### config.mk
export PLATFORM = ihp-sg13g2
export DESIGN_NAME = mixed_nested_packer
export DESIGN_NICKNAME = d
export VERILOG_FILES = /design/src/rtl/mixed_nested_packer.sv
export SDC_FILE = /design/constraint.sdc
export NUM_CORES = 1
export LEC_CHECK = 0
export ABC_AREA = 1
export BUFFER_PORTS_ARGS = -buffer_cell sg13g2_buf_1
export CELL_PAD_IN_SITES_DETAIL_PLACEMENT = 1
export CELL_PAD_IN_SITES_GLOBAL_PLACEMENT = 1
export CORE_ASPECT_RATIO = 1.75
export CORE_MARGIN = 25
export CORE_UTILIZATION = 40
export CTS_CLUSTER_DIAMETER = 60
export DETAILED_ROUTE_END_ITERATION = 8
export PLACE_DENSITY_LB_ADDON = 0.12
export SETUP_SLACK_MARGIN = 0.1
export SLEW_MARGIN = 0
export SYNTH_ARGS = -nofsm -noshare
export SYNTH_HDL_FRONTEND = slang
export SYNTH_SLANG_ARGS = --single-unit
export TNS_END_PERCENT = 5
### constraint.sdc
create_clock -name clk -period 0.85 [get_ports clk]
set_input_delay 0.0425 -clock clk [delete_from_list [all_inputs] [get_ports clk]]
set_output_delay 0.0425 -clock clk [all_outputs]
set_load 0.005 [all_outputs]
### src/rtl/mixed_nested_packer.sv
// mixed_nested_packer
// -------------------
// Width-up packer: gathers RATIO consecutive IN_UNITS-wide beats into one
// OUT_UNITS-wide word. A beat flagged in_last flushes a partial word. Unfilled
// lanes of that word are zero and their keep bits are clear.
// The default sizes (1 unit in, 2 units out) mirror the producer/consumer word
// sizes DSIZE=1 and DSIZE2=2 used by the surrounding stages.
//
// Ports
//   clk        sole clock, all state updates on the rising edge
//   rst        synchronous active-high reset
//   in_valid   input beat present
//   in_ready   packer accepts the beat this cycle (combinational from out_ready)
//   in_data    input beat, IN_UNITS*UNIT_BITS bits
//   in_last    final beat of a packet, forces a flush
//   out_valid  output word present
//   out_ready  consumer accepts the output word
//   out_data   packed word, lane 0 at the LSBs
//   out_keep   one valid bit per lane
//   out_last   word carries the packet's final beat
module mixed_nested_packer #(
  parameter int UNIT_BITS = 8,
  parameter int IN_UNITS  = 1,
  parameter int OUT_UNITS = 2
) (
  input  logic                                clk,
  input  logic                                rst,
  input  logic                                in_valid,
  output logic                                in_ready,
  input  logic [IN_UNITS*UNIT_BITS-1:0]       in_data,
  input  logic                                in_last,
  output logic                                out_valid,
  input  logic                                out_ready,
  output logic [OUT_UNITS*UNIT_BITS-1:0]      out_data,
  output logic [OUT_UNITS/IN_UNITS-1:0]       out_keep,
  output logic                                out_last
);

  localparam int RATIO = OUT_UNITS / IN_UNITS;
  localparam int IW    = IN_UNITS * UNIT_BITS;
  localparam int OW    = OUT_UNITS * UNIT_BITS;
  localparam int LCW   = (RATIO > 1) ? $clog2(RATIO) : 1;

  generate
    if ((OUT_UNITS % IN_UNITS) != 0 || OUT_UNITS < IN_UNITS) begin : g_bad_cfg
      $error("mixed_nested_packer: OUT_UNITS must be a non-zero multiple of IN_UNITS");
    end
  endgenerate

  logic [LCW-1:0]   lane_cnt_reg, lane_cnt_next;
  logic [OW-1:0]    acc_data_reg, acc_data_next;
  logic [RATIO-1:0] acc_keep_reg, acc_keep_next;
  logic [OW-1:0]    out_data_reg, out_data_next;
  logic [RATIO-1:0] out_keep_reg, out_keep_next;
  logic             out_last_reg, out_last_next;
  logic             out_valid_reg, out_valid_next;

  logic [OW-1:0]    merged_data;
  logic [RATIO-1:0] merged_keep;
  logic             accept;
  logic             complete;

  // A held word blocks intake; a word being drained this cycle frees the slot.
  assign in_ready = !rst && (!out_valid_reg || out_ready);
  assign accept   = in_valid && in_ready;
  assign complete = accept && (in_last || lane_cnt_reg == LCW'(RATIO - 1));

  // Accumulator merged with the current beat. Lanes above lane_cnt are still
  // zero in the accumulator, so a flushed partial word comes out zero-padded.
  genvar gi;
  generate
    for (gi = 0; gi < RATIO; gi++) begin : g_lane
      logic hit;
      assign hit = (lane_cnt_reg == LCW'(gi));
      assign merged_data[gi*IW +: IW] = hit ? in_data : acc_data_reg[gi*IW +: IW];
      assign merged_keep[gi]          = hit | acc_keep_reg[gi];
    end
  endgenerate

  always_comb begin
    lane_cnt_next  = lane_cnt_reg;
    acc_data_next  = acc_data_reg;
    acc_keep_next  = acc_keep_reg;
    out_data_next  = out_data_reg;
    out_keep_next  = out_keep_reg;
    out_last_next  = out_last_reg;
    out_valid_next = out_valid_reg;

    if (out_valid_reg && out_ready) begin
      out_valid_next = 1'b0;
    end

    if (complete) begin
      // A load in the same cycle as a drain overrides the clear above.
      out_data_next  = merged_data;
      out_keep_next  = merged_keep;
      out_last_next  = in_last;
      out_valid_next = 1'b1;
      lane_cnt_next  = '0;
      acc_data_next  = '0;
      acc_keep_next  = '0;
    end else if (accept) begin
      lane_cnt_next = lane_cnt_reg + LCW'(1);
      acc_data_next = merged_data;
      acc_keep_next = merged_keep;
    end
  end

  always_ff @(posedge clk) begin
    if (rst) begin
      lane_cnt_reg  <= '0;
      acc_data_reg  <= '0;
      acc_keep_reg  <= '0;
      out_data_reg  <= '0;
      out_keep_reg  <= '0;
      out_last_reg  <= 1'b0;
      out_valid_reg <= 1'b0;
    end else begin
      lane_cnt_reg  <= lane_cnt_next;
      acc_data_reg  <= acc_data_next;
      acc_keep_reg  <= acc_keep_next;
      out_data_reg  <= out_data_next;
      out_keep_reg  <= out_keep_next;
      out_last_reg  <= out_last_next;
      out_valid_reg <= out_valid_next;
    end
  end

  assign out_valid = out_valid_reg;
  assign out_data  = out_data_reg;
  assign out_keep  = out_keep_reg;
  assign out_last  = out_last_reg;

endmodule

# After elaboration in Yosys (flattened, before gate mapping)
# Index checks and enable logic that the tools add are counted.
# word_totals
input_bits	13
elab_cells	25
ramBits	0
memories	0
romBits	0
latch_bits	0
output_inout_bits	21
regBits	39
# op_classes
addsub	1
n_eq_ne	0
shifts	0
n_mux	4
n_reduce_logical	10
n_mul	0
bitwise_logic	3
order_cmp	0
n_div	0
# ops
op	n
8-bit 2-to-1 mux	2
1-bit logical AND	4
1-bit logical NOT	2
1-bit logical OR	2
1-bit 2-to-1 mux	2
1-bit OR	2
2-bit nonzero test	1
2-bit OR reduction	1
1-bit adder (second input constant)	1
1-bit NOT	1

# Longest topological paths before layout
# Gate-level depths: netlist (run 1).
# depth
depth_word	6
mapped_depth	8
ltp_nobuf	7

# Worst setup path before layout (run 1)
# OpenSTA, ideal clock, no wires.
# synth_path
path_kind	register to register
from	register lane_cnt_reg (netlist: g_lane[1].hit)
to	register acc_data_reg[10]
stages_incl_launch_ff	8
period_less_slack_ns	0.884
t_required_ns	0.727
setup_time_ns	0.123
arrival_time_ns	0.761
n_path_buf	2
path_slack_ns	-0.034
path_cell_list	dfrbpq_1 > inv_1 > nand2b_1 > nand3_1 > buf_4 > nand2_2 > buf_4 > a21oi_1
# synth_via
elab_chain_len	3
word_cells_on_any_way	4
cone_classes	mux: 1; reduce/logical: 3
# synth_lines
element	line	text
start, declared	50	logic [LCW-1:0] lane_cnt_reg, lane_cnt_next;
start signal, assigned	119	lane_cnt_reg <= lane_cnt_next;
1-bit logical OR	66	assign complete = accept && (in_last || lane_cnt_reg == LCW'(RATIO - 1));
1-bit logical AND	66	
2-bit OR reduction (no source line)	-	
end signal, assigned	120	acc_data_reg <= acc_data_next;
end, declared	51	logic [OW-1:0] acc_data_reg, acc_data_next;
# Parallel ways exist; a longest one is shown, timed or not.
# A chain may end at the register's enable or synchronous reset.

# Worst setup path after layout (run 1)
# layout_path
from	register out_valid_reg (netlist: out_valid)
to	register out_data_reg[1] (netlist: out_data[1])
# layout_via
elab_chain_len	5
# layout_lines
element	line	text
start, declared	56	logic out_valid_reg, out_valid_next;
start signal, assigned	125	out_valid_reg <= out_valid_next;
1-bit logical NOT	64	assign in_ready = !rst && (!out_valid_reg || out_ready);
1-bit logical OR	64	
1-bit logical AND	64	
1-bit logical AND	65	assign accept = in_valid && in_ready;
1-bit logical AND	66	
end signal, assigned	122	out_data_reg <= out_data_next;
end, declared	53	logic [OW-1:0] out_data_reg, out_data_next;
# Every way passes these cells.

==> results.yml, run 1 <==
status:
  status: "finished with violations"
  violations: "setup timing"
cts:
  cts_buffer_depth: 2
  cts.root.buffer_cell: "buf_4"
  cts_buffers: 9
  clkTransAtPathRegs_ns: 0.04
  cts_sinks: 39
  clock_latency_ns: 0.23
  cts_tree: "done"
  htreeDepth: 3
setup_path:
  end_kind: "flop"
  startpoint_type: "flop"
  reg2reg_to: "out_data[1]"
  worst_ep_arrival_time_ns: 1.00
  critical_path.max_stage_delay_ns: 0.20
  cp.required_ns: 0.96
  cp_slowest_cell: "dfrbpq_2"
  path_class: "reg2reg"
  crit_chain: "a21oi_2 -> nand3_1 -> buf_2 -> buf_8 -> buf_16 -> nand3_1 -> nand2_1"
  path_common_cell: "nand3_1"
  worstRegToRegCells: 7
  worstReg2RegStart: "out_valid"
  cp_max_fo: 8
  ff2ff_setup_slack_ns: -0.04
drt:
  drc: 0
  drt-total-wl_um: 6810
  wl_metal2_um: 4110
  postRouteAntennaNets: 0
  drt_pass1_iterations: 4
  wl_per_cell_um: 21.5
  num_vias: 1532
  drt_first_iter_violations: 102
  dr_wl_metal4_um: 17
  metal3_wirelength_um: 2680
  vias_per_cell: 4.85
global_routing:
  grt_util_metal3: 0.0726
  globalRoutemetal4Util: 0
  top_usage_layer: "Metal2"
  grt_antenna_before_repair: 0
  grt_use_total: 0.0500
  use_metal2: 0.135
  grt_pass1_vias: 1738
  overflow: 0
  grt_pass1_wl_um: 10900
  grt_start_max_net_pins: 9
place:
  place_congestion: 0.496
  dp_cells: 293
  dp_hpwl_um: 5120
  port_buffers: 33
synthesis:
  ys_ff_latch: 39
  yosys.area_share.xor_xnor: 0
  synthMuxAreaShare: 0.0704
  synth_compound_area_frac: 0.0650
  synth_area_leaders: "dfrbpq_1 57%, nand2_1 15%, mux2_1 7.0%"
  syn_avg_cell_area_um2: 16.7
  synthSimpleGateAreaFrac: 0.243
  synthCells: 201
  synth_top_area_cell: "dfrbpq_1"
  synthDistinctLibCells: 19
  synth_comb_area_leader: "simple AND/OR/NAND/NOR gates"
  synth_area_um2: 3350
  yosysTopAreaCellShare: 0.570
  seq_area_frac_synth: 0.570
  ys_warn_count: 1
hold_path:
  hp-class: "in2reg"
  hp-start: "rst"
  worstHoldEndpoint: "out_valid"
  hold_depth: 3
power_and_ir_drop:
  p_per_area_nw_per_um2: 836
  p_leak_nw: 207
  swShare: 0.172
  p_switching_uw: 668
  pwr-share-clk: 0.231
  intPower_mw: 3.22
  pwr-share-seq: 0.666
  combPwrFrac: 0.103
  ir_drop_mv: 7.59
floorplanning:
  nWellTaps: 0
  rows: 31
  coreArea_um2: 8040
  die_x_um: 119
  dieArea_um2: 20400
  ios: 34
  die_h_um: 171
  initial_core_util: 0.416
timing:
  finalCriticalPeriod_ns: 0.893
  timing.final.crit_share: 1.05
  hold_violations: 0
  max_freq_mhz: 1120
  grt_setup_unrepaired: "yes"
  drv_fanout: 0
  fin_worst_skew_ns: 0.00458
  setup_viol: 28
  report.final.slew_viol_count: 0
  worst_slew_pin_slew_ns: 0.189
  setup_slack_ns: -0.0433
  relSlewSlack: 0.925
cells_and_area:
  finalNetCount: 325
  final-seq-area_um2: 1910
  diodes: 0
  drive_gt1_frac: 0.215
  final_cells: 316
  multiInputGateArea_um2: 1400
  final_cell_mix: "57 x nand2_1, 54 x buf_1, 39 x tiehi"
  syn_to_final_growth_pct: 39.1
  fillers: 559
  utilization: 0.579
  final_common_cell: "nand2_1"
run:
  maxCapViolations: 0
==> power groups by stage <==
stage               clock network (mW)  logic, mW  registers, mW
finish                           0.900      0.401           2.59
global route                      1.01      0.446           2.59
CTS                              0.937      0.384           2.59
detailed placement                   0      0.335           2.62
global placement                     0      0.330           2.62
floorplan                            0      0.182           2.62
==> worst max path at each step <==
stage	to	from	slack, ns
final	out_data[1]	out_valid	-0.04
after global routing	out_data[1]	out_valid	-0.12
after CTS	acc_data_reg[11]	g_lane[1].hit	-0.01
after detailed placement	acc_data_reg[6]	out_valid	-0.06
after global placement	out_data[12]	out_valid	-0.04
after floorplan	out_data[0]	out_valid	-0.005
==> final cells by class <==
type                       count  area share
clock buffer                  14      0.0358
sequential                    39       0.411
clock inverter                 1     0.00117
timing repair buffer          73       0.180
multi-input combinational    142       0.300
tie                           39      0.0608
inverter                       8      0.0109
==> per-stage QoR <==
step	total power, mW	cell area (um2)	TNS [ns]	hold slack, ns	worst slack, ns
3_5_place_dp	2.96	4160	-1.06	0.236	-0.0623
6_report	3.89	4660	-0.578	0.0608	-0.0433
3_3_place_gp	2.95	4160	-0.716	0.230	-0.0441
4_1_cts	3.91	4570	-0.138	0.0404	-0.0124
5_1_grt	4.05	4660	-3.19	0.0646	-0.121
2_1_floorplan	2.80	3640	-0.0600	0.0952	-0.00492
==> cell families after synthesis <==
family / after synthesis
AO/OA/AOI/OAI: 24
buffers and inverters: 19
flip-flops: 39
multiplexers: 13
other: 1
AND/OR/NAND/NOR: 105
==> worst max-delay path: cells and delay by family (launching register included) <==
family	cells	cell delay [ns]
buffers and inverters	3	0.29
AND/OR/NAND/NOR	3	0.22
flip-flops	1	0.20
AO/OA/AOI/OAI	1	0.07
==> cells in the mapped netlist <==
library cell	instances
nor2b_1	2
nand2_2	1
buf_4	3
buf_8	1
nand4_1	1
a21oi_1	23
dfrbpq_1	39
nand2b_1	1
buf_1	6
inv_1	8
mux2_1	13
buf_2	1
nand2_1	71
o21ai_1	1
nand3_1	18
nor3_1	1
nor2_1	9
nor2b_2	1
tiehi	1
==> repair_timing <==
item                       4_1_cts  5_1_grt
cloned                           0        0
pin swaps                        5        4
gates resized for setup         28       14
hold buffers                     1        0
setup buffers                    6        1
setup endpoints to repair       39       40
hold endpoints to repair         1        0
==> per-layer routing <==
layer   up-vias  part of all wire
Metal1      878                 -
Metal2      646              0.60
Metal3        8              0.39
Metal4        0            0.0025
Metal5        -                 0
Note: power is estimated with default switching activity, not from simulation.
==> run 2: changes to the inputs <==
--- a/config.mk
+++ b/config.mk
@@ -5,7 +5,6 @@
 export SDC_FILE = /design/constraint.sdc
 export NUM_CORES = 1
 export LEC_CHECK = 0
-export ABC_AREA = 1
 export BUFFER_PORTS_ARGS = -buffer_cell sg13g2_buf_1
 export CELL_PAD_IN_SITES_DETAIL_PLACEMENT = 1
 export CELL_PAD_IN_SITES_GLOBAL_PLACEMENT = 1
==> run 2 against run 1 <==
Against the previous run:
- the run still ends with setup timing unresolved
- clock-buffer cell count decreased by 5
- area after synthesis decreased by 4.6%
- combinational power decreased by 16%
- register-to-register slack hardly changed
- clock skew up 0.00056 ns
- routed wire length fell by 1.2%
- final cell count decreased by 12%
- non-clock buffer count fell by 7
- critical path type unchanged
==> results.yml, run 2 <==
status:
  status: "finished with violations"
  violations: "setup timing"
run:
  maxCapViolations: 0
floorplanning:
  ios: 34
  nWellTaps: 0
  initial_core_util: 0.422
  coreArea_um2: 7570
  rows: 30
  dieArea_um2: 19800
  die_x_um: 118
  die_h_um: 168
timing:
  worst_slew_pin_slew_ns: 0.185
  timing.final.crit_share: 1.05
  fin_worst_skew_ns: 0.00514
  relSlewSlack: 0.926
  finalCriticalPeriod_ns: 0.890
  grt_setup_unrepaired: "yes"
  max_freq_mhz: 1120
  setup_viol: 17
  hold_violations: 0
  drv_fanout: 0
  setup_slack_ns: -0.0396
  report.final.slew_viol_count: 0
global_routing:
  grt_use_total: 0.0513
  grt_pass1_wl_um: 10600
  grt_antenna_before_repair: 0
  grt_start_max_net_pins: 9
  grt_pass1_vias: 1557
  overflow: 0
cells_and_area:
  fillers: 527
  drive_gt1_frac: 0.194
  final_common_cell: "buf_1"
  syn_to_final_growth_pct: 33.1
  finalNetCount: 293
  final_cell_mix: "45 x buf_1, 39 x tiehi, 38 x dfrbpq_1"
  final_cells: 279
  utilization: 0.562
  diodes: 0
synthesis:
  synth_area_leaders: "dfrbpq_1 60%, a21oi_1 8.0%, and2_1 7.7%"
  synth_top_area_cell: "dfrbpq_1"
  seq_area_frac_synth: 0.598
  synth_common_cells: "39 x dfrbpq_1, 28 x a21oi_1, 27 x and2_1"
  yosysTopAreaCellShare: 0.598
  synthDistinctLibCells: 21
  synthSimpleGateAreaFrac: 0.189
  synth_compound_area_frac: 0.160
  synthMuxAreaShare: 0
  synth_area_um2: 3200
  synth_comb_area_leader: "simple AND/OR/NAND/NOR gates"
  synthCells: 177
  yosys.area_share.xor_xnor: 0
  synth_most_common_cell: "dfrbpq_1"
  syn_avg_cell_area_um2: 18.1
  ys_ff_latch: 39
  synthFlopType: "dfrbpq_1"
  ys_warn_count: 1
cts:
  cts_sinks: 39
  cts_buffers: 9
  cts_hold_buf: 0
  cts.root.buffer_cell: "buf_4"
  cts_tree: "done"
  clkTransAtPathRegs_ns: 0.04
  clock_latency_ns: 0.23
  cts_buffer_depth: 2
  htreeDepth: 3
place:
  dp_cells: 262
  port_buffers: 33
  dp_hpwl_um: 5380
  place_congestion: 0.497
power_and_ir_drop:
  p_per_area_nw_per_um2: 870
  pwr-share-clk: 0.216
  pwr-share-seq: 0.694
  combPwrFrac: 0.091
  p_leak_nw: 201
  ir_drop_mv: 5.87
  p_switching_uw: 603
  swShare: 0.163
  intPower_mw: 3.10
setup_path:
  cpLargestDelayFamily: "simple AND/OR/NAND/NOR gates"
  timing.critical_path.buf_inv: 2
  end_kind: "flop"
  worst_ep_arrival_time_ns: 1.00
  path_class: "reg2reg"
  startpoint: "g_lane[1].hit"
  cp_slowest_cell: "dfrbpq_2"
  crit_chain: "or2_1 -> nand4_1 -> buf_4 -> buf_8 -> nor2_1 -> a21o_1"
  cp_max_fo: 6
  startpoint_type: "flop"
  cp.required_ns: 0.96
  worstReg2RegStart: "g_lane[1].hit"
  critical_path.max_stage_delay_ns: 0.19
drt:
  postRouteAntennaNets: 0
  wl_per_cell_um: 24.1
  drc: 0
  drt_first_iter_violations: 79
  drt_pass1_iterations: 4
  vias_per_cell: 5.16
  num_vias: 1439
  drt-total-wl_um: 6720
hold_path:
  hp-class: "in2reg"
  hp-start: "in_data[6]"
==> run 2: cell types whose count changed after synthesis, moves of 3 or more <==
cell,previous run,this run
nand2_1,71,15
and2_1,0,27
a21o_1,0,16
mux2_1,13,0
nand3_1,18,8
nor2_1,9,17
a21oi_1,23,28
buf_2,1,5
inv_1,8,5
==> run 2: worst paths after layout <==
kind	to	slack [ns]	depth (start not counted)
worst max-delay path	out_data[0]	-0.04	6
worst min-delay path	acc_data_reg[6]	0.02	3
worst max register to register	out_data[0]	-0.04	6
worst min register to register	acc_data_reg[10]	0.27	1
==> run 2: power groups by stage <==
stage | clock [mW] | combinational, mW | sequential, mW
after floorplan | 0 | 0.150 | 2.60
after global placement | 0 | 0.261 | 2.60
after detailed placement | 0 | 0.270 | 2.60
after CTS | 0.825 | 0.298 | 2.57
after global routing | 0.898 | 0.376 | 2.57
final | 0.799 | 0.335 | 2.57
==> run 2: routing by layer <==
| metal | up-vias | routed length (um) | part of all wire | GRT usage |
|---|---|---|---|---|
| Metal5 | - | 0 | 0 | 0 |
| Metal4 | 0 | 22 | 0.0033 | 0 |
| Metal3 | 8 | 2390 | 0.36 | 0.0617 |
| Metal2 | 643 | 4310 | 0.64 | 0.155 |
| Metal1 | 788 | - | - | - |
==> run 2: what timing repair did <==
action / 4_1_cts / 5_1_grt
setup buffers: 4 / 3
pin swaps: 20 / 13
endpoints found under the setup margin: 38 / 40
resized for setup: 12 / 25
==> run 2: through the flow <==
stage	setup slack [ns]	instance area (um2)	total power [mW]	hold slack [ns]	setup TNS, ns
final	-0.0396	4250	3.70	0.0178	-0.374
after global routing	-0.119	4250	3.84	0.00843	-2.57
after CTS	-0.0503	4100	3.69	0.0101	-1.04
after detailed placement	-0.0742	3860	2.87	0.258	-0.738
after global placement	-0.0283	3860	2.86	0.254	-0.143
after floorplan	-0.0275	3470	2.75	0.148	-0.401
==> run 2: kinds of logic (layout without fill, tap and decap cells) <==
| kind of cell | Yosys count | count (layout) |
|---|---|---|
| and+or+nand+nor | 72 | 72 |
| other | 1 | 39 |
| DFF | 39 | 39 |
| buffers and inverters | 17 | 81 |
| AOI/OAI and AO/OA | 48 | 48 |
==> run 2: cell type report <==
type,instances,area (um2),area share
clock buffer,9,131,0.0307
clock inverter,1,5.44,0.00128
inverter,5,29.0,0.00683
multi-input combinational,120,1190,0.279
sequential,39,1910,0.450
tie,39,283,0.0666
timing repair buffer,66,704,0.166
==> run 2: tightest hold or removal path: stages <==
cell and delay (ns):
buf_1 0.07, nand3_1 0.04, a21oi_1 0.06
==> run 3: changes to the inputs <==
--- a/config.mk
+++ b/config.mk
@@ -15,6 +15,7 @@
 export DETAILED_ROUTE_END_ITERATION = 8
 export PLACE_DENSITY_LB_ADDON = 0.12
 export SETUP_SLACK_MARGIN = 0.1
+export SKIP_LAST_GASP = 1
 export SLEW_MARGIN = 0
 export SYNTH_ARGS = -nofsm -noshare
 export SYNTH_HDL_FRONTEND = slang
==> constraint.sdc (replaced) <==
create_clock -name clk -period 0.85 [get_ports clk]
set_input_delay 0 -clock clk [delete_from_list [all_inputs] [get_ports clk]]
set_output_delay 0 -clock clk [all_outputs]
set_load 0.005 [all_outputs]
==> run 3 against run 2 <==
Against the previous run:
- the flow still finishes with violations (setup timing)
- sequential share of layout area is 0.88 points lower
- sequential power hardly changed
- non-clock buffer count is 8 higher
- combinational power is 3% higher
- critical path depth stayed put
- cell area is 2.0% higher
- final cell count is 2.9% higher
- clock power is 3.1% lower
- global-route usage hardly changed
- utilization is 1.1 points higher
- power is 0.34% lower
- critical path type unchanged
- critical endpoint is now out_data[9]
==> results.yml, run 3 (same netlist as run 2, synthesis figures left out) <==
cts:
  clock_latency_ns: 0.22
  cts_sinks: 39
  cts_tree: "done"
  cts_buffer_depth: 2
  htreeDepth: 3
  clkTransAtPathRegs_ns: 0.04
  cts.root.buffer_cell: "buf_4"
  cts_buffers: 9
run:
  maxCapViolations: 0
floorplanning:
  ios: 34
  rows: 30
  initial_core_util: 0.422
  coreArea_um2: 7570
  die_x_um: 118
  nWellTaps: 0
  die_h_um: 168
  dieArea_um2: 19800
cells_and_area:
  final_cell_mix: "50 x buf_1, 39 x tiehi, 38 x dfrbpq_1"
  final-seq-area_um2: 1910
  fillers: 520
  multiInputGateArea_um2: 1160
  final_common_cell: "buf_1"
  finalNetCount: 301
  syn_to_final_growth_pct: 35.8
  stdcell_area_um2: 4340
  drive_gt1_frac: 0.153
  diodes: 0
global_routing:
  grt_use_total: 0.0512
  grt_start_max_net_pins: 9
  grt_antenna_before_repair: 0
  overflow: 0
  grt_pass1_wl_um: 10700
  grt_pass1_vias: 1570
hold_path:
  worstHoldEndpoint: "acc_data_reg[7]"
  hp-class: "in2reg"
  hold_depth: 3
  hp-start: "in_data[7]"
place:
  port_buffers: 33
  placed_cell_area_um2: 3850
  place_congestion: 0.497
  dp_hpwl_um: 5330
  dp_slack_ns: -0.0761
timing:
  hold_violations: 0
  setup_slack_ns: -0.0494
  grt_setup_unrepaired: "yes"
  worst_slew_pin_slew_ns: 0.151
  relSlewSlack: 0.940
  drv_fanout: 0
  setup_viol: 21
  fin_worst_skew_ns: 0.00382
  finalCriticalPeriod_ns: 0.899
  finalSetupTns_ns: -0.624
  max_freq_mhz: 1110
  timing.final.crit_share: 1.06
  report.final.slew_viol_count: 0
setup_path:
  worst_ep_arrival_time_ns: 1.01
  path_class: "reg2reg"
  ff2ff_setup_slack_ns: -0.05
  worstReg2RegStart: "g_lane[1].hit"
  startpoint_type: "flop"
  worstRegToRegCells: 6
  cp_max_fo: 4
  cp.required_ns: 0.96
  end_kind: "flop"
  reg2reg_to: "out_data[9]"
drt:
  drt_pass1_iterations: 4
  wl_per_cell_um: 23.6
  wl_metal2_um: 4310
  drt-total-wl_um: 6760
  postRouteAntennaNets: 0
  drt_first_iter_violations: 99
  dr_wl_metal4_um: 91
  metal3_wirelength_um: 2360
  num_vias: 1436
  vias_per_cell: 5.00
  drc: 0
power_and_ir_drop:
  ir_drop_mv: 8.59
  p_leak_nw: 194
  p_per_area_nw_per_um2: 850
status:
  status: "finished with violations"
  violations: "setup timing"
==> run 3: changes by cell type in the layout (fill, tap and decap cells not counted) <==
cell	delta
dlygate4sd3_1	+8
nand2_1	+3
buf_1	+5
a21oi_2	-4
buf_2	-3
buf_4	-2
a21oi_1	+4
nor2_1	-2
nor2_2	+2
nand2_2	-3
==> run 3: worst max path at each step <==
stage,startpoint,end,slack [ns],depth (start not counted)
global placement,g_lane[1].hit,out_data[4],-0.03,6
finish,g_lane[1].hit,out_data[9],-0.05,6
global route,out_valid,acc_data_reg[0],-0.09,7
CTS,g_lane[1].hit,out_data[12],-0.05,5
floorplan,out_valid,out_data[0],-0.03,6
detailed placement,g_lane[1].hit,out_data[3],-0.08,6
==> run 3: metrics by stage <==
step	instances	util	total power, mW	hold slack, ns
after floorplan	215	-	2.75	0.105
after global placement	261	0.509	2.86	0.196
after detailed placement	261	0.509	2.86	0.205
after CTS	286	0.558	3.69	0.00271
after global routing	287	0.573	3.83	0.00337
final	287	0.573	3.69	0.00627
==> run 3: area by class of cell <==
class,count,area share
clock inverter,1,0.00125
tie,39,0.0652
multi-input combinational,120,0.268
sequential,39,0.441
clock buffer,9,0.0301
timing repair buffer,74,0.188
inverter,5,0.00669
==> run 3: timing repair <==
item / CTS / global route
endpoints found under the setup margin: 38 / 40
pin swaps: 4 / 6
setup buffers: 7 / 1
gates resized for setup: 8 / 17
hold buffers: 8 / 0
cloned: 0 / 0
endpoints found under the hold margin: 8 / 0
==> run 3: metal layers <==
layer   GRT usage  vias up  part of all wire
Metal1          -      806                 -
Metal2      0.149      614              0.64
Metal3     0.0662       16              0.35
Metal4          0        0             0.013
Metal5          0        -                 0
==> run 3: worst max-delay path: stages, from the launching register on <==
cell and delay [ns]:
dfrbpq_2 0.19, or2_1 0.10, nand4_1 0.13, buf_4 0.13
buf_8 0.08, nor2_1 0.06, a21o_1 0.08
==> run 3: power breakdown <==
| group | internal [mW] | switching, mW |
|---|---|---|
| clock | 0.391 | 0.383 |
| sequential | 2.55 | 0.0168 |
| combinational | 0.169 | 0.177 |
